`config.mk`:
```
export PLATFORM = asap7
export DESIGN_NAME = spikey_spi_target
export DESIGN_NICKNAME = d
export VERILOG_FILES = /design/src/rtl/spikey_spi_pkg.sv /design/src/rtl/spikey_spi_sync.sv /design/src/rtl/spikey_spi_target.sv
export SDC_FILE = /design/constraint.sdc
export NUM_CORES = 1
export LEC_CHECK = 0
export BUFFER_PORTS_ARGS = -buffer_cell BUFx2_ASAP7_75t_R
export CELL_PAD_IN_SITES_DETAIL_PLACEMENT = 1
export CELL_PAD_IN_SITES_GLOBAL_PLACEMENT = 1
export CORE_ASPECT_RATIO = 0.6
export CORE_UTILIZATION = 50
export CORNER = BC
export CTS_BUF_LIST = BUFx4_ASAP7_75t_R BUFx8_ASAP7_75t_R
export CTS_CLUSTER_DIAMETER = 30
export DETAILED_ROUTE_END_ITERATION = 16
export PLACE_DENSITY_LB_ADDON = 0.1
export SYNTH_ARGS = -nofsm -noshare
export SYNTH_HDL_FRONTEND = slang
export SYNTH_SLANG_ARGS = --single-unit
```
`constraint.sdc`:
```
# times in ps, capacitances in fF
create_clock -name FCLK -period 210 [get_ports FCLK]
set_input_delay 10.5 -clock FCLK [delete_from_list [all_inputs] [get_ports FCLK]]
set_output_delay 10.5 -clock FCLK [all_outputs]
set_load 5 [all_outputs]
```
`src/rtl/spikey_spi_pkg.sv`:
```
// spikey_spi_pkg: shared FSM states and defaults for the SPI target
package spikey_spi_pkg;
  localparam int DATA_W_DEF = 8;
  localparam int SPI_MODE = 0;
  typedef enum logic {IDLE, SHIFT} state_t;
endpackage

```
`src/rtl/spikey_spi_sync.sv`:
```
// spikey_spi_sync: multi-flop synchronizer with rise/fall detect on the synced value
module spikey_spi_sync #(
  parameter int   STAGES  = 2,
  parameter logic RST_VAL = 1'b0
) (
  input  logic FCLK,
  input  logic RST_N,
  input  logic d,
  output logic q,
  output logic rise,
  output logic fall
);
  logic [STAGES:0] sh;
  always_ff @(posedge FCLK or negedge RST_N)
    if (!RST_N) sh <= {(STAGES+1){RST_VAL}};
    else sh <= {sh[STAGES-1:0], d};
  assign q    = sh[STAGES-1];
  assign rise = q & ~sh[STAGES];
  assign fall = ~q & sh[STAGES];
endmodule

```
`src/rtl/spikey_spi_target.sv`:
```
// spikey_spi_target: SPI mode-0 target with one-entry tx buffer and rx word output
module spikey_spi_target
  import spikey_spi_pkg::*;
#(
  parameter int DATA_W      = DATA_W_DEF,
  parameter int SYNC_STAGES = 2
) (
  input  logic              FCLK,
  input  logic              RST_N,
  input  logic              SCLK,
  input  logic              CS_N,
  input  logic              MOSI,
  output logic              MISO,
  output logic              MISO_OE,
  input  logic [DATA_W-1:0] tx_data,
  input  logic              tx_valid,
  output logic              tx_ready,
  output logic [DATA_W-1:0] rx_data,
  output logic              rx_valid,
  output logic              tx_underrun,
  output logic              frame_err
);
  localparam int CW = $clog2(DATA_W);
  localparam logic [CW-1:0] LAST = CW'(DATA_W - 1);
  state_t state, state_nx;
  logic sclk_q, sclk_rise, sclk_fall, cs_q, cs_rise, cs_fall, mosi, mosi_rise, mosi_fall;
  logic [CW-1:0] bit_cnt;
  logic [DATA_W-1:0] rx_shift, tx_shift, tx_buf;
  logic tx_full, reload;
  logic unused_sync;
  spikey_spi_sync #(.STAGES(SYNC_STAGES), .RST_VAL(1'b0)) u_sclk (
    .FCLK(FCLK), .RST_N(RST_N), .d(SCLK), .q(sclk_q), .rise(sclk_rise), .fall(sclk_fall));
  spikey_spi_sync #(.STAGES(SYNC_STAGES), .RST_VAL(1'b1)) u_cs (
    .FCLK(FCLK), .RST_N(RST_N), .d(CS_N), .q(cs_q), .rise(cs_rise), .fall(cs_fall));
  spikey_spi_sync #(.STAGES(SYNC_STAGES), .RST_VAL(1'b0)) u_mosi (
    .FCLK(FCLK), .RST_N(RST_N), .d(MOSI), .q(mosi), .rise(mosi_rise), .fall(mosi_fall));
  assign unused_sync = ^{sclk_q, cs_q, mosi_rise, mosi_fall};
  always_ff @(posedge FCLK or negedge RST_N)
    if (!RST_N) state <= IDLE;
    else state <= state_nx;
  always_comb begin
    state_nx = cs_fall ? SHIFT : cs_rise ? IDLE : state;
  end
  logic shifting, rx_edge, wrap, load;
  assign shifting = state == SHIFT;
  assign rx_edge  = shifting & sclk_rise;
  assign wrap     = rx_edge & (bit_cnt == LAST);
  // the falling edge right after a wrap starts the next word instead of shifting
  assign load     = cs_fall | (shifting & sclk_fall & reload);
  assign MISO     = tx_shift[DATA_W-1];
  assign MISO_OE  = shifting;
  assign tx_ready = ~tx_full;
  always_ff @(posedge FCLK or negedge RST_N)
    if (!RST_N) begin
      bit_cnt     <= '0;
      rx_shift    <= '0;
      rx_data     <= '0;
      rx_valid    <= 1'b0;
      frame_err   <= 1'b0;
      tx_underrun <= 1'b0;
      tx_shift    <= '0;
      tx_buf      <= '0;
      tx_full     <= 1'b0;
      reload      <= 1'b0;
    end else begin
      rx_valid    <= wrap;
      frame_err   <= shifting & cs_rise & (bit_cnt != '0);
      tx_underrun <= load & ~tx_full & ~tx_valid;
      if (shifting & cs_rise) begin
        bit_cnt <= '0;
        reload  <= 1'b0;
      end else if (rx_edge) begin
        rx_shift <= {rx_shift[DATA_W-2:0], mosi};
        bit_cnt  <= wrap ? '0 : bit_cnt + 1'b1;
        if (wrap) begin
          rx_data <= {rx_shift[DATA_W-2:0], mosi};
          reload  <= 1'b1;
        end
      end
      if (load) begin
        tx_shift <= tx_full ? tx_buf : tx_valid ? tx_data : '0;
        tx_full  <= 1'b0;
        reload   <= 1'b0;
      end else begin
        if (shifting & sclk_fall) tx_shift <= tx_shift << 1;
        if (tx_valid & ~tx_full) begin
          tx_buf  <= tx_data;
          tx_full <= 1'b1;
        end
      end
    end
endmodule

```
==> flow_summary.ini, run 1 <==
[sta]
worst_pin_slew_ps = 78.1
setup_viol = 0
tns_ps = 0
layout_setup_ws_ps = 25.7
skew_ps = 2.53
fmax_mhz = 5430
finalCritPeriodShare = 0.878
relSlewSlack = 0.756
timing.final.hold_violations = 0
hold_ws_ps = 6.21
min_period_ps = 184
finalMaxSlewViolations = 0
rsz0062_at_grt = false

[routing]
dr_wl_m3_um = 344
num_vias = 2446
drc_errors = 0
drt-total-wl_um = 756
wl_m4_um = 99
drt_pass1_iterations = 3
ant_nets = 0
wire_per_inst_um = 2.12
drt_iter0_markers = 66
viasPerCell = 6.87
drt-m2-wl_um = 291

[synth]
ys_types = 32
ys_ff_latch = 48
synth_most_common_cell = DFFASRHQNx1
synth.area.top_cells = DFFASRHQNx1 56%, AOI21x1 5.7%, OA21x2 3.5%, AND3x1 3.2%, AO21x1 3.2%
yosys_warnings = 1
ys_seq_area_frac = 0.560
synth_largest_area_cell = DFFASRHQNx1
syn_area_um2 = 32.5
synth.avg_cell_area_um2 = 0.166
netlist_top_cells_count = 48 x DFFASRHQNx1, 22 x INVx1, 16 x AOI21x1
netlist.area_leader.share = 0.560
async_flop_share = 1.00
synthFlopType = DFFASRHQNx1
netlist_instances = 196

[clocking]
cts-resized-gates = 0
clock_path_buffers = 2
clkSlewWorstSetupHoldPaths_ps = 20
cts_tree = done
clock-sinks = 48
cts_buffers = 5
cts-root-buf = BUFx4
cts_max_level = 2
clock_latency_ps = 43

[critical_path]
worstPathMaxFanout = 7
crit_slowest_cell = DFFASRHQNx1
cp-start-kind = flop
rr_worst_depth = 5
worstSetupEndpointType = flop
r2r_slack_ps = 26
crit_arrival_ps = 214
crit_chain = NOR2x2 -> AO32x1 -> BUFx6f -> OAI21x1 -> OA21x2
path_class = flop to flop
worstPathRequired_ps = 240
critPathMaxStageDelay_ps = 57

[finish]
area_growth_syn_to_layout_pct = 25.9
utilization = 0.664
drive_gt1_frac = 0.353
final_cells = 356
antennaDiodeCount = 0
final_area_um2 = 40.9
layout.nets = 325
nFillCells = 444
multiInputGateArea_um2 = 12.1
regArea_um2 = 18.2

[pwr]
p_leak_nw = 18.0
p_comb_frac = 0.242
swShare = 0.347
total_power_mw = 0.764
pwr-share-seq = 0.518
cellPowerDensity_nw_per_um2 = 18700
p_switching_mw = 0.265
p_int_mw = 0.499
ir_worst_vdd_mv = 7.19
pwr-share-clk = 0.240

[floorplanning]
start_util = 0.527
io_pins = 28
fp.dieH_um = 8.24
design.die.area_um2 = 102
die-width_um = 12.4
core-area_um2 = 61.6
row_count = 22

[global_routing]
first_global_vias = 2254
busiest_layer = M2
grt_max_degree = 24
groute.usage.overall = 0.0949
m2_usage = 0.246
use_m3 = 0.167
grt_pass1_wl_um = 1200
gr-usage-m4 = 0.0337
grt_overflow = 0

[status]
run_status = finished, final reports clean

[placed_design]
place_inst = 313
pre_cts_slack_ps = 33.8
place_area_um2 = 37.6
io_buffers = 27
gp_congestion = 0.541
hpwl_um = 467

[run]
cap_viol_max_count = 0

[hold_path]
whs_path_depth = 4
hold_path_class = input port to flop
## cell type report
class,instances,area share
Clock buffer,6,0.0150
Clock inverter,2,0.00321
Inverter,26,0.0299
Multi-Input combinational cell,112,0.295
Sequential cell,48,0.445
Tap cell,44,0.0314
Tie cell,48,0.0513
Timing Repair Buffer,70,0.129
## registers in the layout, indices dropped and copies added, names as in the netlist, 2 cells and up
| name | flops |
|---|---|
| rx_data | 8 |
| tx_buf | 8 |
| tx_shift | 8 |
| rx_shift | 7 |
| bit_cnt | 3 |
| u_cs.sh | 3 |
| u_sclk.sh | 3 |
| u_mosi.sh | 2 |
## worst max-delay path: cells and delay by family, from the launching register on
kind | cells | cell delay [ps]
compound gates | 3 | 72
flops | 1 | 57
buf+inv | 1 | 25
simple gates | 1 | 16
## routing by layer
layer	share of wire	vias up
M1	-	861
M2	0.38	1369
M3	0.46	195
M4	0.13	21
M5	0.026	0
M6	0	0
M7	0	-
## placed cells by master, fill, tap and decap left out
| cell type | Yosys | layout |
|---|---|---|
| BUFx2 | 2 | 62 |
| DFFASRHQNx1 | 48 | 48 |
| TIEHIx1 | 1 | 48 |
| INVx1 | 22 | 22 |
| AOI21x1 | 16 | 16 |
| AND3x1 | 12 | 12 |
| AO21x1 | 12 | 12 |
| OA21x2 | 11 | 11 |
| AND4x1 | 9 | 9 |
| OAI21x1 | 9 | 9 |
| NAND2x1 | 9 | 9 |
| OA211x2 | 8 | 8 |
| OAI22x1 | 7 | 7 |
| BUFx3 | 4 | 7 |
| BUFx4 | 0 | 6 |
| INVx3 | 2 | 3 |
| INVx2 | 2 | 3 |
| AND2x2 | 3 | 3 |
| AO32x1 | 2 | 2 |
| NOR2x1 | 2 | 2 |
| AND2x4 | 1 | 1 |
| AND3x4 | 1 | 1 |
| NOR2x2 | 1 | 1 |
| OR3x1 | 1 | 1 |
| NAND2x2 | 1 | 1 |
| NAND3x1 | 1 | 1 |
| AND5x1 | 1 | 1 |
| AO221x1 | 1 | 1 |
| AO22x1 | 1 | 1 |
| AOI22x1 | 1 | 1 |
| OR2x2 | 1 | 1 |
| AO21x2 | 1 | 1 |
| BUFx6f | 3 | 1 |
## logic make-up (layout without fill, tap and decap cells)
logic type	Yosys count	in the layout	synth area share
AO/OA/AOI/OAI	69	69	0.240
buffers and inverters	35	104	0.0664
flip-flops	48	48	0.560
other	1	48	0.00135
AND/OR/NAND/NOR	43	43	0.132
## path summary, 6_finish.rpt
path	endpoint	start
max	tx_buf[6]	MISO_OE
min	tx_buf[7]	tx_data[7]
max reg2reg	tx_buf[6]	MISO_OE
min reg2reg	u_cs.sh[1]	u_cs.sh[0]
max in group asynchronous	rx_data[6]	RST_N
min in group asynchronous	u_cs.sh[2]	RST_N
## repair_timing
item | in CTS | in global routing
endpoints found under the hold margin | 43 | 0
setup endpoints to repair | 0 | 0
setup buffers | 0 | 0
hold buffers | 35 | 0
## power by group through the flow
| stage | Clock, mW | Combinational [mW] | Sequential, mW |
|---|---|---|---|
| 3_3_place_gp | 0 | 0.164 | 0.401 |
| 4_1_cts | 0.184 | 0.181 | 0.394 |
| 5_1_grt | 0.194 | 0.193 | 0.399 |
| 2_1_floorplan | 0 | 0.136 | 0.396 |
| 6_report | 0.184 | 0.185 | 0.396 |
| 3_5_place_dp | 0 | 0.166 | 0.402 |
No activity file was read; power rests on OpenSTA's default activity.
==> inputs of run 2 (changes only) <==
--- a/config.mk
+++ b/config.mk
@@ -14,6 +14,7 @@
 export CTS_BUF_LIST = BUFx4_ASAP7_75t_R BUFx8_ASAP7_75t_R
 export CTS_CLUSTER_DIAMETER = 30
 export DETAILED_ROUTE_END_ITERATION = 16
+export GPL_TIMING_DRIVEN = 0
 export PLACE_DENSITY_LB_ADDON = 0.1
 export SYNTH_ARGS = -nofsm -noshare
 export SYNTH_HDL_FRONTEND = slang
==> run 2 against run 1 <==
- flip-flop and latch count is the same
- worst hold slack worse by 3.7 ps
- first-iteration DRC count increased by 39%
- global-route usage fell by 0.26 points
- critical endpoint is now tx_buf[2]
- largest cell class unchanged
- largest power group unchanged
- highest routed layer unchanged
==> flow_summary.ini, run 2 (synthesized netlist as in run 1, its figures left out) <==
[sta]
skew_ps = 3.29
fmax_mhz = 5830
rsz0062_at_grt = false
setup_viol = 0
finalCritPeriodShare = 0.817
relSlewSlack = 0.490
min_period_ps = 172
timing.final.hold_violations = 0
hold_ws_ps = 2.53
finalMaxSlewViolations = 0
tns_ps = 0
worst_pin_slew_ps = 163

[routing]
ant_nets = 0
drt_iter0_markers = 92
dr_wl_m3_um = 344
drt-m2-wl_um = 282
drc_errors = 0
viasPerCell = 6.88
wl_m4_um = 85
highest_layer = M5
drt_pass1_iterations = 4
wire_per_inst_um = 2.07
num_vias = 2427
drt-total-wl_um = 731

[clocking]
cts_buffers = 5
clock-sinks = 48
clock_path_buffers = 2
cts-resized-gates = 0
clkSlewWorstSetupHoldPaths_ps = 21
cts-root-buf = BUFx4
cts_setup_buffers = 0
clock_latency_ps = 44
cts_max_level = 2
cts_tree = done

[floorplanning]
io_pins = 28
fp.dieH_um = 8.24
row_count = 22
start_util = 0.527
core-area_um2 = 61.6
die-width_um = 12.4
design.die.area_um2 = 102

[global_routing]
first_global_vias = 2284
groute.usage.overall = 0.0923
grt_pass1_wl_um = 1170
grt_max_degree = 49
grt_overflow = 0

[run]
cap_viol_max_count = 0

[critical_path]
worstSetupEndpointType = flop
path_class = flop to flop
r2r_slack_ps = 38
rr_worst_depth = 5
r2r_start = MISO_OE
worstPathRequired_ps = 241
r2r_end = tx_buf[2]
worstPathMaxFanout = 10
crit_arrival_ps = 203
cp-start-kind = flop

[finish]
layout.nets = 322
largestRegisters = rx_data (8), tx_buf (8), tx_shift (8)
area_growth_syn_to_layout_pct = 25.9
antennaDiodeCount = 0
drive_gt1_frac = 0.346
final_common_cell = BUFx2
mostFrequentLayoutCells = 60 x BUFx2, 48 x DFFASRHQNx1, 48 x TIEHIx1, 22 x INVx1, 16 x AOI21x1

[pwr]
ir_worst_vdd_mv = 7.50
p_leak_nw = 18.2
cellPowerDensity_nw_per_um2 = 19100

[placed_design]
hpwl_um = 433
gp_congestion = 0.515
io_buffers = 27

[hold_path]
hold_path_class = input port to asynchronous set/reset pin

[status]
run_status = finished, final reports clean
## run 2: cell count changes in the layout (fill, tap and decap cells not counted), sizes merged
| cell | previous run | this run |
|---|---|---|
| BUF | 76 | 73 |
## run 2: cell type report
cell class / count / area, um2
fill: 467 / 20.7
sequential: 48 / 18.2
multi-input combinational: 112 / 12.1
timing repair buffer: 58 / 4.23
tie: 48 / 2.10
tap: 44 / 1.28
inverter: 26 / 1.22
buffer: 9 / 0.933
clock buffer: 6 / 0.685
clock inverter: 2 / 0.175
## run 2: routing by layer
layer	vias to the layer above	global-route usage
M7	-	0
M6	0	0
M5	0	0.0225
M4	22	0.0281
M3	177	0.174
M2	1373	0.229
M1	855	-
## run 2: per-stage QoR
stage | std cells | setup WS, ps | power [mW] | area, um2 | utilization
2_1_floorplan | 243 | 38.5 | 0.532 | 34.5 | -
3_3_place_gp | 314 | 46.2 | 0.566 | 37.8 | 0.614
3_5_place_dp | 314 | 44.4 | 0.570 | 37.8 | 0.614
4_1_cts | 353 | 41.3 | 0.776 | 40.9 | 0.664
5_1_grt | 353 | 34.0 | 0.804 | 40.9 | 0.664
6_report | 353 | 38.4 | 0.782 | 40.9 | 0.664
## run 2: what timing repair did
| action | in CTS | in global routing |
|---|---|---|
| hold endpoints to repair | 36 | 0 |
| endpoints found under the setup margin | 0 | 0 |
| hold buffers | 31 | 0 |
## run 2: worst max path at each step
stage / startpoint / endpoint / depth (start not counted)
after floorplan: tx_full / tx_buf[0] / 4
after global placement: MISO_OE / tx_buf[5] / 5
after detailed placement: MISO_OE / tx_buf[6] / 5
after CTS: bit_cnt[0] / rx_data[5] / 5
after global routing: bit_cnt[0] / rx_data[0] / 5
final: MISO_OE / tx_buf[2] / 5
## run 2: worst max-delay path, stage by stage, from the launching register on
cell and delay (ps):
DFFASRHQNx1 57, NOR2x2 16, AO32x1 33, BUFx6f 22, OAI21x1 12, OA21x2 18
## run 2: where the power goes
group	internal (mW)	total (mW)	switching (mW)
combinational	0.0844	0.184	0.0995
sequential	0.342	0.396	0.0536
clock	0.0849	0.203	0.118
==> inputs of run 3 (changes only) <==
--- a/config.mk
+++ b/config.mk
@@ -9,7 +9,7 @@
 export CELL_PAD_IN_SITES_DETAIL_PLACEMENT = 1
 export CELL_PAD_IN_SITES_GLOBAL_PLACEMENT = 1
 export CORE_ASPECT_RATIO = 0.6
-export CORE_UTILIZATION = 50
+export CORE_UTILIZATION = 45
 export CORNER = BC
 export CTS_BUF_LIST = BUFx4_ASAP7_75t_R BUFx8_ASAP7_75t_R
 export CTS_CLUSTER_DIAMETER = 30
==> constraint.sdc (replaced) <==
# times in ps, capacitances in fF
create_clock -name FCLK -period 155 [get_ports FCLK]
set_input_delay 7.75 -clock FCLK [delete_from_list [all_inputs] [get_ports FCLK]]
set_output_delay 7.75 -clock FCLK [all_outputs]
set_load 5 [all_outputs]
==> run 3 against run 2 <==
- the run now ends with setup timing unresolved
- count of clock-buffer cells in the layout is the same
- clock power rose by 36%
- critical path depth up 1
- setup slack worse by 46 ps
- sequential share of layout area shrank 2.7 points
- largest cell class unchanged
==> flow_summary.ini, run 3 (synthesized netlist as in run 1, its figures left out) <==
[status]
run_status = finished, violations left
violations = setup timing

[pwr]
cellPowerDensity_nw_per_um2 = 25200
pwr-share-seq = 0.481
p_comb_frac = 0.266
p_leak_nw = 20.4
p_int_mw = 0.725
pwr-share-clk = 0.252
ir_worst_vdd_mv = 7.89
total_power_mw = 1.10
p_switching_mw = 0.372
swShare = 0.339

[clocking]
cts_tree = done
clock_path_buffers = 2
clkSlewWorstSetupHoldPaths_ps = 21
cts-root-buf = BUFx4
clock-sinks = 48
clock_latency_ps = 44
cts_buffers = 5
cts_max_level = 2

[sta]
setup_viol = 28
rsz0062_at_grt = true
skew_ps = 2.91
finalCritPeriodShare = 1.05
tns_ps = -140
layout_setup_ws_ps = -8.01
relSlewSlack = 0.489
timing.final.hold_violations = 0
fmax_mhz = 6130
worst_pin_slew_ps = 163
finalMaxSlewViolations = 0
hold_ws_ps = 1.82
min_period_ps = 163

[routing]
num_vias = 2372
drt_iter0_markers = 91
drc_errors = 0
ant_nets = 0
wire_per_inst_um = 1.80
viasPerCell = 6.29
drt_pass1_iterations = 4
drt-total-wl_um = 677

[placed_design]
place_area_um2 = 38.0
gp_congestion = 0.520
pre_cts_slack_ps = -10.1
hpwl_um = 445
place_inst = 318
io_buffers = 27

[finish]
utilization = 0.616
area_growth_syn_to_layout_pct = 33.9
largestRegisters = rx_data (8), tx_buf (8), tx_shift (8)
final_area_um2 = 43.5
final_cells = 377
drive_gt1_frac = 0.395
antennaDiodeCount = 0
final_common_cell = BUFx2
mostFrequentLayoutCells = 60 x BUFx2, 48 x DFFASRHQNx1, 48 x TIEHIx1, 22 x INVx1, 17 x BUFx3
layout.nets = 342

[floorplanning]
row_count = 24
die-width_um = 13.0
io_pins = 28
design.die.area_um2 = 111
fp.dieH_um = 8.58
start_util = 0.460
core-area_um2 = 70.7

[critical_path]
worstSetupEndpointType = flop
r2r_start = MISO_OE
crit_start = MISO_OE
worstPathMaxFanout = 8
path_class = flop to flop
cp-start-kind = flop
worstPathRequired_ps = 186
r2r_slack_ps = -8
crit_arrival_ps = 194

[global_routing]
grt_pass1_wl_um = 1120
grt_overflow = 0
groute.usage.overall = 0.0784
grt_max_degree = 49
first_global_vias = 2239

[hold_path]
hold_path_class = input port to asynchronous set/reset pin

[run]
cap_viol_max_count = 0
-- run 3: cell type report --
cell class / instances / area, um2
inverter: 26 / 1.22
tie: 48 / 2.10
fill: 507 / 27.2
buffer: 8 / 0.933
tap: 48 / 1.40
timing repair buffer: 79 / 6.36
clock inverter: 2 / 0.175
multi-input combinational: 112 / 12.4
sequential: 48 / 18.2
clock buffer: 6 / 0.685
-- run 3: power groups by stage --
stage / clock network (mW) / logic, mW / registers, mW
floorplan: 0 / 0.184 / 0.537
global placement: 0 / 0.226 / 0.544
detailed placement: 0 / 0.228 / 0.546
CTS: 0.279 / 0.277 / 0.531
global route: 0.295 / 0.306 / 0.532
finish: 0.276 / 0.292 / 0.528
-- run 3: path summary, 6_finish.rpt --
check / endpoint / cells past startpoint
max in group asynchronous: u_cs.sh[0] / 2
min in group FCLK: tx_buf[5] / 4
max reg2reg: rx_data[5] / 6
max: rx_data[5] / 6
min: bit_cnt[0] / 2
min reg2reg: u_sclk.sh[1] / 1
-- run 3: timing repair --
item	in CTS	in global routing
hold buffers	31	0
gates resized for setup	10	8
setup buffers	14	5
hold endpoints to repair	51	0
pin swaps	2	10
cloned	2	0
setup endpoints to repair	35	38
-- run 3: worst max-delay path, stage by stage (launching register included) --
cell	delay, ps
DFFASRHQNx1	55
BUFx3	21
INVx3	5
OA21x2	22
BUFx3	17
NAND3x2	16
AOI21x1	13
-- run 3: layer usage --
layer / up-vias / GRT usage / wire [um]
M1: 894 / - / -
M2: 1339 / 0.205 / 288
M3: 120 / 0.142 / 318
M4: 19 / 0.0221 / 54
M5: 0 / 0.0166 / 14
M6: 0 / 0 / 0
M7: - / 0 / 0
